<file path="src/rtl/segment_scan_decoder.sv">
// segment_scan_decoder
//
// Passive monitor for the multiplexed 7-segment display bus. It watches the
// active-low anode/cathode lines, waits for each digit dwell to settle,
// captures one sample per dwell and decodes the segment pattern back into BCD.
// It never drives the display.
//
// Optional build macro:
//   SEG_SYNC_EN - insert a 2-flop synchronizer on anode/cathode ahead of the
//                 input stage (for asynchronous or off-chip sources). Adds
//                 two cycles of latency. Undefined: inputs must be
//                 synchronous to clk.
//
// Ports:
//   clk          system clock
//   rst_n        asynchronous active-low reset (release synchronized to clk)
//   anode        active-low digit enables, bit i selects digit i
//   cathode      active-low segments, bit 7 = dp, bits 6:0 = g..a
//   digits       decoded BCD, digit i at [4i+3:4i]
//   dp           decimal point per digit, 1 = lit
//   digit_valid  1 = last capture of digit i was a legal pattern
//   frame_done   one-cycle pulse once every digit has been captured validly
//   err          one-cycle pulse on an illegal segment pattern capture
//   err_idx      digit index of the most recent err

module segment_scan_decoder #(
  parameter int NUM_DIGITS    = 4,
  parameter int SETTLE_CYCLES = 4
) (
  input  logic                    clk,
  input  logic                    rst_n,
  input  logic [NUM_DIGITS-1:0]   anode,
  input  logic [7:0]              cathode,
  output logic [4*NUM_DIGITS-1:0] digits,
  output logic [NUM_DIGITS-1:0]   dp,
  output logic [NUM_DIGITS-1:0]   digit_valid,
  output logic                    frame_done,
  output logic                    err,
  output logic [2:0]              err_idx
);

  localparam logic [7:0] CNT_MAX  = 8'(SETTLE_CYCLES);
  localparam logic [7:0] CNT_LAST = 8'(SETTLE_CYCLES - 1);

  typedef enum logic [1:0] {IDLE, SETTLE, HOLD} state_t;

  state_t                  state, state_next;
  logic [1:0]              rst_pipe;
  logic                    rst_core_n;
  logic [NUM_DIGITS-1:0]   anode_in, anode_s, anode_p;
  logic [7:0]              cathode_in, cathode_s, cathode_p;
  logic                    changed;
  logic [3:0]              low_count;
  logic [2:0]              low_idx;
  logic                    one_hot;
  logic [7:0]              settle_cnt;
  logic                    capture;
  logic [4:0]              dec;
  logic                    dec_ok;
  logic [3:0]              dec_val;
  logic [NUM_DIGITS-1:0]   mask, good_bits, mask_upd;
  logic                    mask_full;

  // Reset asserts immediately but releases only after two clean clock edges,
  // so no flop sees reset removal close to an active edge.
  always_ff @(posedge clk or negedge rst_n) begin
    if (!rst_n) rst_pipe <= 2'b00;
    else        rst_pipe <= {rst_pipe[0], 1'b1};
  end
  assign rst_core_n = rst_pipe[1];

`ifdef SEG_SYNC_EN
  logic [NUM_DIGITS-1:0] anode_m1, anode_m2;
  logic [7:0]            cathode_m1, cathode_m2;

  // Resets to all-high so the synchronizer looks like a blank display.
  always_ff @(posedge clk or negedge rst_core_n) begin
    if (!rst_core_n) begin
      anode_m1   <= '1;
      anode_m2   <= '1;
      cathode_m1 <= '1;
      cathode_m2 <= '1;
    end else begin
      anode_m1   <= anode;
      anode_m2   <= anode_m1;
      cathode_m1 <= cathode;
      cathode_m2 <= cathode_m1;
    end
  end
  assign anode_in   = anode_m2;
  assign cathode_in = cathode_m2;
`else
  assign anode_in   = anode;
  assign cathode_in = cathode;
`endif

  // Current sample pair plus the previous pair, used to detect any change.
  always_ff @(posedge clk or negedge rst_core_n) begin
    if (!rst_core_n) begin
      anode_s   <= '1;
      cathode_s <= '1;
      anode_p   <= '1;
      cathode_p <= '1;
    end else begin
      anode_s   <= anode_in;
      cathode_s <= cathode_in;
      anode_p   <= anode_s;
      cathode_p <= cathode_s;
    end
  end

  assign changed = (anode_s != anode_p) || (cathode_s != cathode_p);

  // Count low anode bits; low_idx is meaningful only when exactly one is low.
  always_comb begin
    low_count = 4'd0;
    low_idx   = 3'd0;
    for (int i = 0; i < NUM_DIGITS; i++) begin
      if (!anode_s[i]) begin
        low_count = low_count + 4'd1;
        low_idx   = 3'(i);
      end
    end
  end
  assign one_hot = (low_count == 4'd1);

  // Pattern table is the inverse of our encoder; 8 also accepts 7B,
  // which is the encoder's own rendering of 8.
  function automatic logic [4:0] decode_seg(input logic [6:0] lit);
    case (lit)
      7'h3F:        return {1'b1, 4'd0};
      7'h06:        return {1'b1, 4'd1};
      7'h5B:        return {1'b1, 4'd2};
      7'h4F:        return {1'b1, 4'd3};
      7'h66:        return {1'b1, 4'd4};
      7'h6D:        return {1'b1, 4'd5};
      7'h7D:        return {1'b1, 4'd6};
      7'h07:        return {1'b1, 4'd7};
      7'h7F, 7'h7B: return {1'b1, 4'd8};
      7'h6F:        return {1'b1, 4'd9};
      default:      return 5'd0;
    endcase
  endfunction

  assign dec     = decode_seg(~cathode_s[6:0]);
  assign dec_ok  = dec[4];
  assign dec_val = dec[3:0];

  always_ff @(posedge clk or negedge rst_core_n) begin
    if (!rst_core_n) state <= IDLE;
    else             state <= state_next;
  end

  // One capture per dwell: SETTLE captures once the pair has been stable
  // long enough, HOLD then ignores the rest of the dwell.
  always_comb begin
    state_next = state;
    capture    = 1'b0;
    case (state)
      IDLE: begin
        if (one_hot) state_next = SETTLE;
      end
      SETTLE: begin
        if (changed) begin
          state_next = one_hot ? SETTLE : IDLE;
        end else if (one_hot && settle_cnt == CNT_LAST) begin
          capture    = 1'b1;
          state_next = HOLD;
        end
      end
      HOLD: begin
        if (changed) state_next = one_hot ? SETTLE : IDLE;
      end
      default: state_next = IDLE;
    endcase
  end

  always_ff @(posedge clk or negedge rst_core_n) begin
    if (!rst_core_n)                     settle_cnt <= 8'd0;
    else if (state == IDLE || changed)   settle_cnt <= 8'd0;
    else if (settle_cnt != CNT_MAX)      settle_cnt <= settle_cnt + 8'd1;
  end

  // The mask clears in the same cycle it fills, so a capture landing in the
  // frame_done cycle starts the next frame.
  assign good_bits = (capture && dec_ok) ? ~anode_s : '0;
  assign mask_upd  = mask | good_bits;
  assign mask_full = &mask_upd;

  always_ff @(posedge clk or negedge rst_core_n) begin
    if (!rst_core_n) begin
      digits      <= '0;
      dp          <= '0;
      digit_valid <= '0;
      frame_done  <= 1'b0;
      err         <= 1'b0;
      err_idx     <= 3'd0;
      mask        <= '0;
    end else begin
      frame_done <= mask_full;
      err        <= capture && !dec_ok;
      mask       <= mask_full ? '0 : mask_upd;
      if (capture && !dec_ok) err_idx <= low_idx;
      for (int i = 0; i < NUM_DIGITS; i++) begin
        if (capture && !anode_s[i]) begin
          digit_valid[i] <= dec_ok;
          if (dec_ok) begin
            digits[4*i +: 4] <= dec_val;
            dp[i]            <= ~cathode_s[7];
          end
        end
      end
    end
  end

endmodule

</file>
<file path="config.mk">
export PLATFORM = ihp-sg13g2
export DESIGN_NAME = segment_scan_decoder
export DESIGN_NICKNAME = d
export VERILOG_FILES = /design/src/rtl/segment_scan_decoder.sv
export SDC_FILE = /design/constraint.sdc
export NUM_CORES = 1
export LEC_CHECK = 0
export BUFFER_PORTS_ARGS = -buffer_cell sg13g2_buf_2
export CAP_MARGIN = 10
export CELL_PAD_IN_SITES_DETAIL_PLACEMENT = 1
export CELL_PAD_IN_SITES_GLOBAL_PLACEMENT = 2
export CORE_ASPECT_RATIO = 1.5
export CORE_MARGIN = 30
export CORE_UTILIZATION = 25
export DETAILED_ROUTE_END_ITERATION = 16
export PLACE_DENSITY = 0.59
export SLEW_MARGIN = 20
export SYNTH_ARGS = -nofsm -noshare
export SYNTH_HDL_FRONTEND = slang
export SYNTH_SLANG_ARGS = --single-unit
</file>
<file path="constraint.sdc">
create_clock -name clk -period 2.08 [get_ports clk]
set_clock_uncertainty 0.05 [all_clocks]
set_input_delay 0.208 -clock clk [delete_from_list [all_inputs] [get_ports clk]]
set_output_delay 0.208 -clock clk [all_outputs]
set_load 0.01 [all_outputs]
</file>
==> impl_summary.md, run 1 <==
Global route
The first global-routing pass estimated 15660 um of wire. In the global route stage, Metal3 resource usage came out at 0.05156. The most used routing layer is Metal2.

The pin count of the biggest net entering global routing is 17. The Metal2 track demand over resource is 0.09213. The number of global-route vias before repair is between 2000 and 2500. The remaining global-route overflow is 0. The number of antenna violations at the first check in global routing is 0. For this run, global-route usage on Metal4 was measured as 0. For this run, the total global-route usage over all layers was measured as 0.03480.

Worst setup path
The kind of cell adding the most delay to the critical path is simple AND/OR/NAND/NOR gates. The top fanout value on the critical path is 8. The standard cell with the maximum stage delay on the critical path is sg13g2_nand4_1. At the worst endpoint, the arrival time is 2030 ps. The start-to-end type of the worst setup path is reg -> reg. The required time of the critical path is 2210 ps. Walking the worst path, the cells encountered are nand2_1 -> nor4_2 -> or3_2 -> nand3b_1 -> nand4_1 -> a22oi_1 -> and2_1. STA classifies the critical path endpoint as a flip-flop.

STA classifies the critical path startpoint as a flip-flop. The critical path contains buffers and inverters numbering 0 combined. On the worst path, the slowest cell contributes a delay of around 480 ps.

Final layout
The signed area change from the synthesized netlist to the final layout is 27.89%. In the final design database the tool counted 349 nets. The share of post-route cells with drive strength above 1 is 0.1942. The number of antenna diodes in the final layout is 0. After filler insertion, the fill cell instance count of the layout stands at 1401.

Clock network
The clock tree from TritonCTS is built. The clock slew seen by the registers of the worst setup and hold paths is around 30 ps. The root buffer cell is sg13g2_buf_8.

For this design, the sink count on the clock tree is 68. In this run the number of H-tree levels came out at 4. In this run, post-CTS repair resized a total of 0 instances. The clock reaches the later pin of the worst-skew pair after 290 ps. TritonCTS created 17 clock buffers. The clock passes through at most 2 buffers.

Die
The overall die width is 178.2 um. The die covers 42270 um^2. The floorplan step defined a core boundary enclosing 20450 um^2.

For this floorplan the total number of well-tap instances is 0. After floorplanning, the core was divided into 46 placement rows. In this run the vertical extent of the chip is about 240 um. The total I/O pin count is 43. The initial core utilization is 0.2561.

Placement
Prior to clock tree synthesis, the placed netlist has a worst setup slack of roughly 4.2 ps. The global placement routability congestion is 0.4885. The half-perimeter wire length of the detailed placement result is 7740 um. The count of port buffers added during placement is 41.

Logic synthesis
In the post-synthesis netlist, the biggest area contributors are sg13g2_dfrbpq_1 (64%), sg13g2_mux2_1 (6.6%), sg13g2_xnor2_1 (4.7%). After synthesis the cells add up to 5236 um^2. The number of nets in the synthesized netlist is 258.

After synthesis the netlist holds a flip-flop and latch count of ~70. The cell type with the largest total area after synthesis is sg13g2_dfrbpq_1. In this run, distinct cell masters in the synthesized netlist total 34.

A synthesized cell averages 21.46 um^2. Synthesis produced 244 cells. The post-synthesis sequential area ratio is 0.6362. Of the post-synthesis cell area, the dominant cell type holds 0.6362. The number of warnings reported in the yosys synthesis log is 1. In the synthesized netlist the dominant register cell turns out to be sg13g2_dfrbpq_1.

Status
The run finished, with violations left. The checks that failed: fanout limit.

Route
In the detailed route, the total length drawn on Metal4 is 19 um. The mean routed wirelength per cell is 29.24 um. The DRC violations left is 0. The violation count after the first detailed-route iteration is 65.

The first detailed-routing pass ran for 4 iterations. The total wire length is 10090 um. The via count normalized by instance count is 5.812. The via count is around 2000. The routed length on Metal3 is 4084 um. The sum of routed wire segments on Metal2 is ~6000 um. In this run the remaining antenna-violating nets after routing total 0.

STA
The max-fanout violation count came to 1. Setup slack on the critical path of the routed design comes to 175.0 ps. On the final layout, the worst hold slack is 38.63 ps. The measured slew at the worst slew-check pin is 566.6 ps. The shortest period the worst path allows is 1905 ps. The final-report hold violation count came to 0. Static timing analysis puts the maximum clock frequency at around 0.52 GHz. The relative slew slack is 0.7740. The final critical-path share of the clock period is 0.9159. The final number of max-transition violations is 0. Setup repair after global routing left no endpoint under its margin. The number of failing setup endpoints in the final timing report is 0.

Min path
The tightest min-delay check is of the in -> async type.

Power and ir drop
The highest ir drop seen on vdd is 16.19 mV. For this design the static power due to leakage is around 0.9 uW. The power density normalized to cell area is approximately 530 nW/um^2.

Flow run
The tool flagged a number of max-cap violations equal to 0.
## power by group
part           internal (uW)  total [uW]  switching (uW)
Clock                   1170        1640             468
Combinational           40.7        84.5            43.8
Sequential              1780        1800            17.4
## metrics by stage
| stage | util | total power (uW) | std cells | TNS, ps | instance area, um^2 |
|---|---|---|---|---|---|
| 2_1_floorplan | - | 1856 | 244 | 0 | 5236 |
| 3_3_place_gp | 0.2769 | 1883 | 301 | -50.32 | 5663 |
| 3_5_place_dp | 0.2769 | 1884 | 301 | 0 | 5663 |
| 4_1_cts | 0.3275 | 3547 | 345 | 0 | 6697 |
| 5_1_grt | 0.3275 | 3614 | 345 | 0 | 6697 |
| 6_report | 0.3275 | 3516 | 345 | 0 | 6697 |
## registers in the layout, summed over array words and instances, names as in the netlist
name and count:
frame_done 1, rst_pipe 2, err 1, cathode_s 8, settle_cnt 8, anode_s 4
cathode_p 8, digit_valid 4, digits 16, anode_p 4, mask 4, state 2
err_idx 2, dp 4
## placed cells by master (no fill, tap or decap), drive strengths merged, types with 5 or more instances in the layout
cell / n
buf: 85
dfrbpq: 68
inv: 39
mux2: 22
xnor2: 17
nand2: 16
nor2: 16
dlygate4sd3: 12
o21ai: 10
nand4: 9
nor2b: 8
a22oi: 7
nand3: 5
nor3: 5
## cell families (layout without fill, tap and decap cells)
group,after synthesis,in the layout,synth area share
XOR/XNOR,21,21,0.05821
other,2,2,0.002772
multiplexers,22,22,0.07727
buffers and inverters,35,136,0.05094
AND/OR/NAND/NOR,74,74,0.1331
flip-flops,68,68,0.6362
AO/OA/AOI/OAI,22,22,0.04153
## cell usage after synthesis (2+ instances only)
library cell,count
sg13g2_a21oi_1,4
sg13g2_a22oi_1,7
sg13g2_and4_1,3
sg13g2_buf_1,2
sg13g2_buf_4,4
sg13g2_buf_8,2
sg13g2_dfrbpq_1,68
sg13g2_inv_1,27
sg13g2_mux2_1,19
sg13g2_mux2_2,3
sg13g2_nand2_1,15
sg13g2_nand2b_1,2
sg13g2_nand3_1,5
sg13g2_nand4_1,9
sg13g2_nor2_1,15
sg13g2_nor2b_1,8
sg13g2_nor3_1,4
sg13g2_nor4_1,3
sg13g2_o21ai_1,10
sg13g2_xnor2_1,17
sg13g2_xor2_1,4
## final cells by class
class / count / area (um^2) / area share
Clock buffer: 17 / 749.3 / 0.1119
Clock inverter: 12 / 65.32 / 0.009753
Inverter: 27 / 147.0 / 0.02195
Multi-Input combinational cell: 139 / 1624 / 0.2425
Sequential cell: 68 / 3331 / 0.4974
Tie cell: 2 / 14.52 / 0.002167
Timing Repair Buffer: 80 / 765.7 / 0.1143
## worst reg2reg max path: stages (launching register included)
cell	delay [ps]
sg13g2_dfrbpq_1	270
sg13g2_nand2_1	180
sg13g2_nor4_2	150
sg13g2_or3_2	170
sg13g2_nand3b_1	100
sg13g2_nand4_1	480
sg13g2_a22oi_1	270
sg13g2_and2_1	130
## repair_timing
action	in CTS	in global routing
hold endpoints to repair	12	0
hold buffers	12	0
setup buffers	3	0
endpoints found under the setup margin	1	0
## path summary, 6_finish.rpt
path | cells after the start | start | end | slack [ps]
worst min-delay path | 1 | rst_n | rst_pipe[0] | 40
worst min register to register | 0 | rst_pipe[0] | rst_pipe[1] | 140
worst max register to register | 7 | cathode_s[5] | frame_done | 180
min in group clk | 0 | rst_pipe[0] | rst_pipe[1] | 140
worst max-delay path | 7 | cathode_s[5] | frame_done | 180
max in group asynchronous | 2 | rst_pipe[1] | digits[8] | 1090
## per-layer routing
metal,vias up,part of all wire
Metal4,0,0.0019
Metal3,8,0.40
Metal5,-,0
Metal1,1065,-
Metal2,932,0.59
(Power assumes the default switching activity.)
==> run 2, diff against run 1 <==
--- a/config.mk
+++ b/config.mk
@@ -13,6 +13,7 @@
 export CORE_MARGIN = 30
 export CORE_UTILIZATION = 25
 export DETAILED_ROUTE_END_ITERATION = 16
+export MAX_ROUTING_LAYER = Metal4
 export PLACE_DENSITY = 0.59
 export SLEW_MARGIN = 20
 export SYNTH_ARGS = -nofsm -noshare
==> impl_summary.md, run 2 (synthesized netlist as in run 1, its figures left out) <==
Global route
The Metal3 track demand over resource in global routing is 0.05148. The Metal2 track demand over resource is 0.09266. For this run, the total global-route usage over all layers was measured as 0.04834. The layer flagged by global routing as most heavily used is Metal2.

The number of global-route vias before repair is 2252. The number of antenna violations at the first check in global routing is 0. The pin count of the biggest net entering global routing is 17. The remaining global-route overflow is 0.

For this run, global-route usage on Metal4 was measured as 0. The first global-routing pass estimated ~16000 um of wire.

STA
The final number of max-transition violations is 0. The final-report hold violation count is 0. The clock period could shrink to 1924 ps. The tightest hold path in the finished design has a slack of 38.33 ps. Setup repair after global routing left no endpoint under its margin. The relative slew slack is 0.7731.

For this run, the top clock speed supported by timing is 0.5196 GHz. The final critical-path share of the clock period is 0.9252. After routing, the total negative slack on setup checks comes to 0 ps. The max-fanout violation count is 1. The measured slew at the worst slew-check pin is 568.9 ps. The number of failing setup endpoints in the final timing report is 0.

Die
The total die area is 42270 um^2. The total I/O pin count is 43. The floorplan step set the die height to 237.3 um. The flow inserted 0 tap cells. The initial core utilization is 0.2561. The core area is 20450 um^2. Measured along the x axis, the die boundary spans approximately 180 um. The count of standard-cell rows is between 40 and 50.

Route
The total wire length is 10110 um. For this block, the initial DRC count from the detailed router was 77. The pre-antenna-repair detailed-routing pass consisted of 4 iterations. The count of nets left with antenna violations once routing finished came out at 0. For this run, design rule violations remaining after detail routing come to 0. After detailed routing, the average wire length per cell comes to 29.31 um. Across all layers, the routed design uses between 1500 and 2000 vias. Dividing the detail-routed via count by the number of cells gives 5.783.

Placement
Counting tap cells, the placed design contains a total of 301 instances. At the end of routability-driven placement, the weighted congestion stood at roughly 0.6. Once placement finished, the instance area stood at approximately 5700 um^2. Summed over all nets, the half-perimeter wirelength after detailed placement is 7740 um. The count of port buffers added during placement is 41.

Clock network
Clock tree synthesis selected as its root buffer the cell sg13g2_buf_8. The clock slew seen by the registers of the worst setup and hold paths is 30 ps. TritonCTS created 17 clock buffers. The tree built by TritonCTS fans out to 68 sinks.

In this run the number of H-tree levels came out at 4. The number of gates resized after CTS is 0. The worst-skew pair later-pin latency is 300 ps. The largest buffer count on any clock path is 2. The clock tree from TritonCTS is built.

Status
The final reports fail on fanout limit. The flow ran to the end, but the final reports show violations.

Final layout
In the layout the commonest cells are sg13g2_dfrbpq_1 (68), sg13g2_buf_2 (42), sg13g2_inv_1 (39), sg13g2_buf_1 (26), sg13g2_mux2_1 (19). The signed area change from the synthesized netlist to the final layout is 27.89%. The flip-flop count of the largest register after layout is 16.

Of the cells placed in the final design, the portion with a size suffix greater than 1 is 0.1942. The multi-input gate area in the final layout is between 1500 and 2000 um^2. Summing all non-filler instances in the final layout gives an area of roughly 6700 um^2. The register area is between 3000 and 4000 um^2. The final non-filler cell total is 345.

The register with the highest flop count is digits. The number of fill cells in the layout is between 1000 and 1500. After the last flow step, the layout net total stands at between 300 and 400.

The library cell used most frequently in the layout, excluding fill and tap cells, is sg13g2_dfrbpq_1. The number of diodes is 0.

Power and ir drop
The highest ir drop seen on vdd is 16.21 mV. The total power after layout is 3516 uW. In this run the static leakage power is 0.8798 uW. For this design the ratio of total power to cell area is 525.0 nW/um^2.

Worst setup path
The type of element launching the critical path is a flip-flop. For the worst flop-to-flop path, the logic depth is 7. The arrival time of the worst setup path is 2050 ps. The required time of the critical path is roughly 2200 ps. The worst setup path is of the reg -> reg kind. The nature of the critical path endpoint is a flip-flop.

The top fanout value on the critical path is 8. The reg-to-reg setup timing slack is around 160 ps. The launch point of the worst reg-to-reg path is cathode_s[3]. The endpoint of the worst-slack reg-to-reg timing path is frame_done.

Min path
The min-delay analysis places its worst path in the category in -> async.

Flow run
Across the run, the number of max-cap violations was 0.
## run 2: cell counts in the layout (fill, tap and decap cells not counted)
Identical to the previous run, type by type.
## run 2: worst max path at each step
stage	to	cells after the start	slack, ps	from
after floorplan	anode_p[0]	0	530	rst_pipe[1]
after global placement	frame_done	8	-30	cathode_s[3]
after detailed placement	frame_done	8	4	cathode_s[3]
after global routing	mask[2]	7	30	cathode_s[5]
final	frame_done	7	160	cathode_s[3]
after CTS	frame_done	7	170	cathode_s[0]
## run 2: stage by stage
| step | utilization | setup slack, ps |
|---|---|---|
| after floorplan | - | 528.2 |
| after global placement | 0.2769 | -32.42 |
| after detailed placement | 0.2769 | 4.186 |
| after CTS | 0.3275 | 173.0 |
| after global routing | 0.3275 | 26.55 |
| final | 0.3275 | 155.5 |
## run 2: area by class of cell
type,instances,share of cell area
clock buffer,17,0.1119
clock inverter,12,0.009753
inverter,27,0.02195
multi-input combinational,139,0.2425
sequential,68,0.4974
tie,2,0.002167
timing repair buffer,80,0.1143
## run 2: per-layer routing
layer | wire [um] | part of all wire
Metal3 | 4094 | 0.40
Metal2 | 6009 | 0.59
Metal4 | 9 | 0.00089
Metal5 | 0 | 0
## run 2: what timing repair did
| action | 4_1_cts | 5_1_grt |
|---|---|---|
| setup buffers | 3 | 0 |
| hold endpoints to repair | 12 | 0 |
| hold buffers | 12 | 0 |
| setup endpoints to repair | 1 | 0 |
## run 2: power by group
part	internal [uW]	switching [uW]
Sequential	1780	17.3
Combinational	40.7	43.7
Clock	1170	468
## run 2: worst max-delay path: stages (launching register included)
cell,delay [ps]
sg13g2_dfrbpq_1,260
sg13g2_nand3_1,140
sg13g2_nor4_1,190
sg13g2_or3_2,180
sg13g2_nand3b_1,100
sg13g2_nand4_1,490
sg13g2_a22oi_1,260
sg13g2_and2_1,130
==> run 3, diff against run 2 <==
--- a/config.mk
+++ b/config.mk
@@ -13,6 +13,7 @@
 export CORE_MARGIN = 30
 export CORE_UTILIZATION = 25
 export DETAILED_ROUTE_END_ITERATION = 16
+export GPL_TIMING_DRIVEN = 1
 export MAX_ROUTING_LAYER = Metal4
 export PLACE_DENSITY = 0.59
 export SLEW_MARGIN = 20
==> constraint.sdc (replaced) <==
create_clock -name clk -period 2.08 [get_ports clk]
set_clock_uncertainty 0.05 [all_clocks]
set_input_delay 0.104 -clock clk [delete_from_list [all_inputs] [get_ports clk]]
set_output_delay 0.104 -clock clk [all_outputs]
set_load 0.01 [all_outputs]
==> impl_summary.md, run 3 (synthesized netlist as in run 1, its figures left out) <==
Route
The via count normalized by instance count is 5.772. For this run, design rule violations remaining after detail routing come to 0. The violation count after the first detailed-route iteration is 81.

The total wire length is 10110 um. The mean routed wirelength per cell is 29.21 um. The detail route stage leaves a number of antenna-violating nets equal to 0.

The routed design uses 4107 um of Metal3 wire. The via count is 1997. The number of iterations in the first detailed-routing pass is 4.

Wire segments on Metal4 add up to ~9 um in the final route. After detailed routing, the wire length on Metal2 is 5989 um.

Clock network
The root buffer cell is sg13g2_buf_8. After clock tree synthesis, the clock-pin slew on the worst setup and hold paths is around 30 ps. The longest clock path from root to sink contains 2 buffers. The clock reaches the later pin of the worst-skew pair after 300 ps. The tree built by TritonCTS fans out to 68 sinks. TritonCTS built the clock tree. The number of clock buffers added by TritonCTS is 17. In this run, post-CTS repair resized a total of 0 instances. The number of levels in the clock H-tree is 4.

Global route
The number of antenna violations at the first check in global routing is 0. Entering global routing, the biggest net connects 17 pins. The number of global-route vias before repair is 2255.

The global-route total usage across every layer is 0.04834. The first global-routing pass estimated 15670 um of wire. The total overflow left after global routing is 0.

STA
The worst slack on hold paths is 141.9 ps. In the finished design, the share of the clock period the worst path needs comes to 0.9257. The max-fanout violation count came to 1. The maximum clock frequency is 0.5193 GHz. The final number of max-transition violations is 0. Setup repair after global routing left no endpoint under its margin. The shortest period the worst path allows is 1926 ps. The relative slew slack is 0.7733. The final-report hold violation count was 0. The measured slew at the worst slew-check pin is 568.5 ps. The number of failing setup endpoints in the final timing report is 0.

Placement
Input and output buffers added on the ports amount to 41. Summing all placed instances gives a cell area of ~5700 um^2. The number of placed instances, taps included, is 301.

The half-perimeter wire length of the detailed placement result is 7740 um. The global placement routability congestion is 0.6023.

Final layout
The final standard cell area without fillers is 6713 um^2. Ranked by flip-flop count, first place goes to digits. Leaving out fill and tap cells, the most frequent cell in the layout is sg13g2_dfrbpq_1. Of the cells placed in the final design, the portion with a size suffix greater than 1 is 0.1936. The final non-filler cell total is ~350. The number of diodes is 0. After filler insertion, the fill cell instance count of the layout stands at 1401. Compared with the post-synthesis result, the final layout area differs by 28.21%. The top cell types in the final layout, fill and taps aside, are sg13g2_dfrbpq_1 (68), sg13g2_buf_2 (42), sg13g2_inv_1 (39), sg13g2_buf_1 (26), sg13g2_mux2_1 (19). The register with the most flip-flops in the layout has 16 of them. The net total in the final layout is 350.

Die
During I/O placement, the number of pins put on the boundary was 43. The count of inserted tapcells is 0. The die covers 42270 um^2. The overall die width is between 150 and 200 um.

The count of standard-cell rows is 46. The initial core utilization is 0.2561. The core area is 20450 um^2. The vertical extent of the die is roughly 240 um.

Status
The run finished, with violations left. The checks that failed: fanout limit.

Power and ir drop
The static leakage is 0.8790 uW. VDD sags by at most 16.21 mV. Dividing total power by cell area gives a power density of ~520 nW/um^2.

Min path
The tightest min-delay check is of the reg -> reg type.

Worst setup path
At the worst endpoint, the arrival time is just over 2000 ps. The worst setup path is launched from a flip-flop. The worst setup path is captured at a flip-flop. The required time of the critical path is about 2200 ps. The critical path is of the reg -> reg type. In this run the worst path has a maximum fanout of 8.

Flow run
The max-cap violation count is 0.
[run 3: changes by cell type in the layout (fill, tap and decap cells not counted)]
cell                  change
sg13g2_dlygate4sd3_1      +1
[run 3: per-layer routing]
layer,global-route usage,part of all wire
Metal5,-,0
Metal3,0.05148,0.41
Metal4,0,0.00089
Metal2,0.09266,0.59
[run 3: where the power goes]
part           internal, uW  switching, uW
registers              1780           17.3
logic                  41.7           43.9
clock network          1170            469
total                  2990            530
[run 3: area by class of cell]
cell class,instances,area [um^2],area share
flip-flops and latches,68,3331,0.4962
clock buffers,17,749.3,0.1116
multi-input cells,139,1624,0.2419
clock inverters,12,65.32,0.009730
repair buffers,81,782.0,0.1165
tie cells,2,14.52,0.002162
inverters,27,147.0,0.02189
[run 3: stage by stage]
step	setup slack, ps	total power (uW)	util	TNS, ps
after floorplan	528.2	1856	-	0
after global placement	-32.42	1883	0.2769	-50.32
after detailed placement	4.186	1884	0.2769	0
after CTS	173.0	3548	0.3283	0
after global routing	26.55	3614	0.3283	0
final	154.4	3518	0.3283	0
[run 3: final timing paths]
kind	slack [ps]	from	depth (start not counted)	to
worst max register to register	150	cathode_s[3]	7	frame_done
min in group asynchronous	290	rst_n	2	rst_pipe[0]
worst min-delay path	140	rst_pipe[0]	0	rst_pipe[1]
max in group asynchronous	1090	rst_pipe[1]	2	digits[8]
worst max-delay path	150	cathode_s[3]	7	frame_done
worst min register to register	140	rst_pipe[0]	0	rst_pipe[1]
[run 3: critical path, cell delays in order (launching register included)]
cell and delay [ps]:
sg13g2_dfrbpq_1 260, sg13g2_nand3_1 140, sg13g2_nor4_1 190, sg13g2_or3_2 180, sg13g2_nand3b_1 100, sg13g2_nand4_1 480, sg13g2_a22oi_1 260, sg13g2_and2_1 130
[run 3: timing repair]
| item | CTS | global route |
|---|---|---|
| setup buffers | 3 | 0 |
| setup endpoints to repair | 1 | 0 |
| endpoints found under the hold margin | 14 | 0 |
| hold buffers | 13 | 0 |
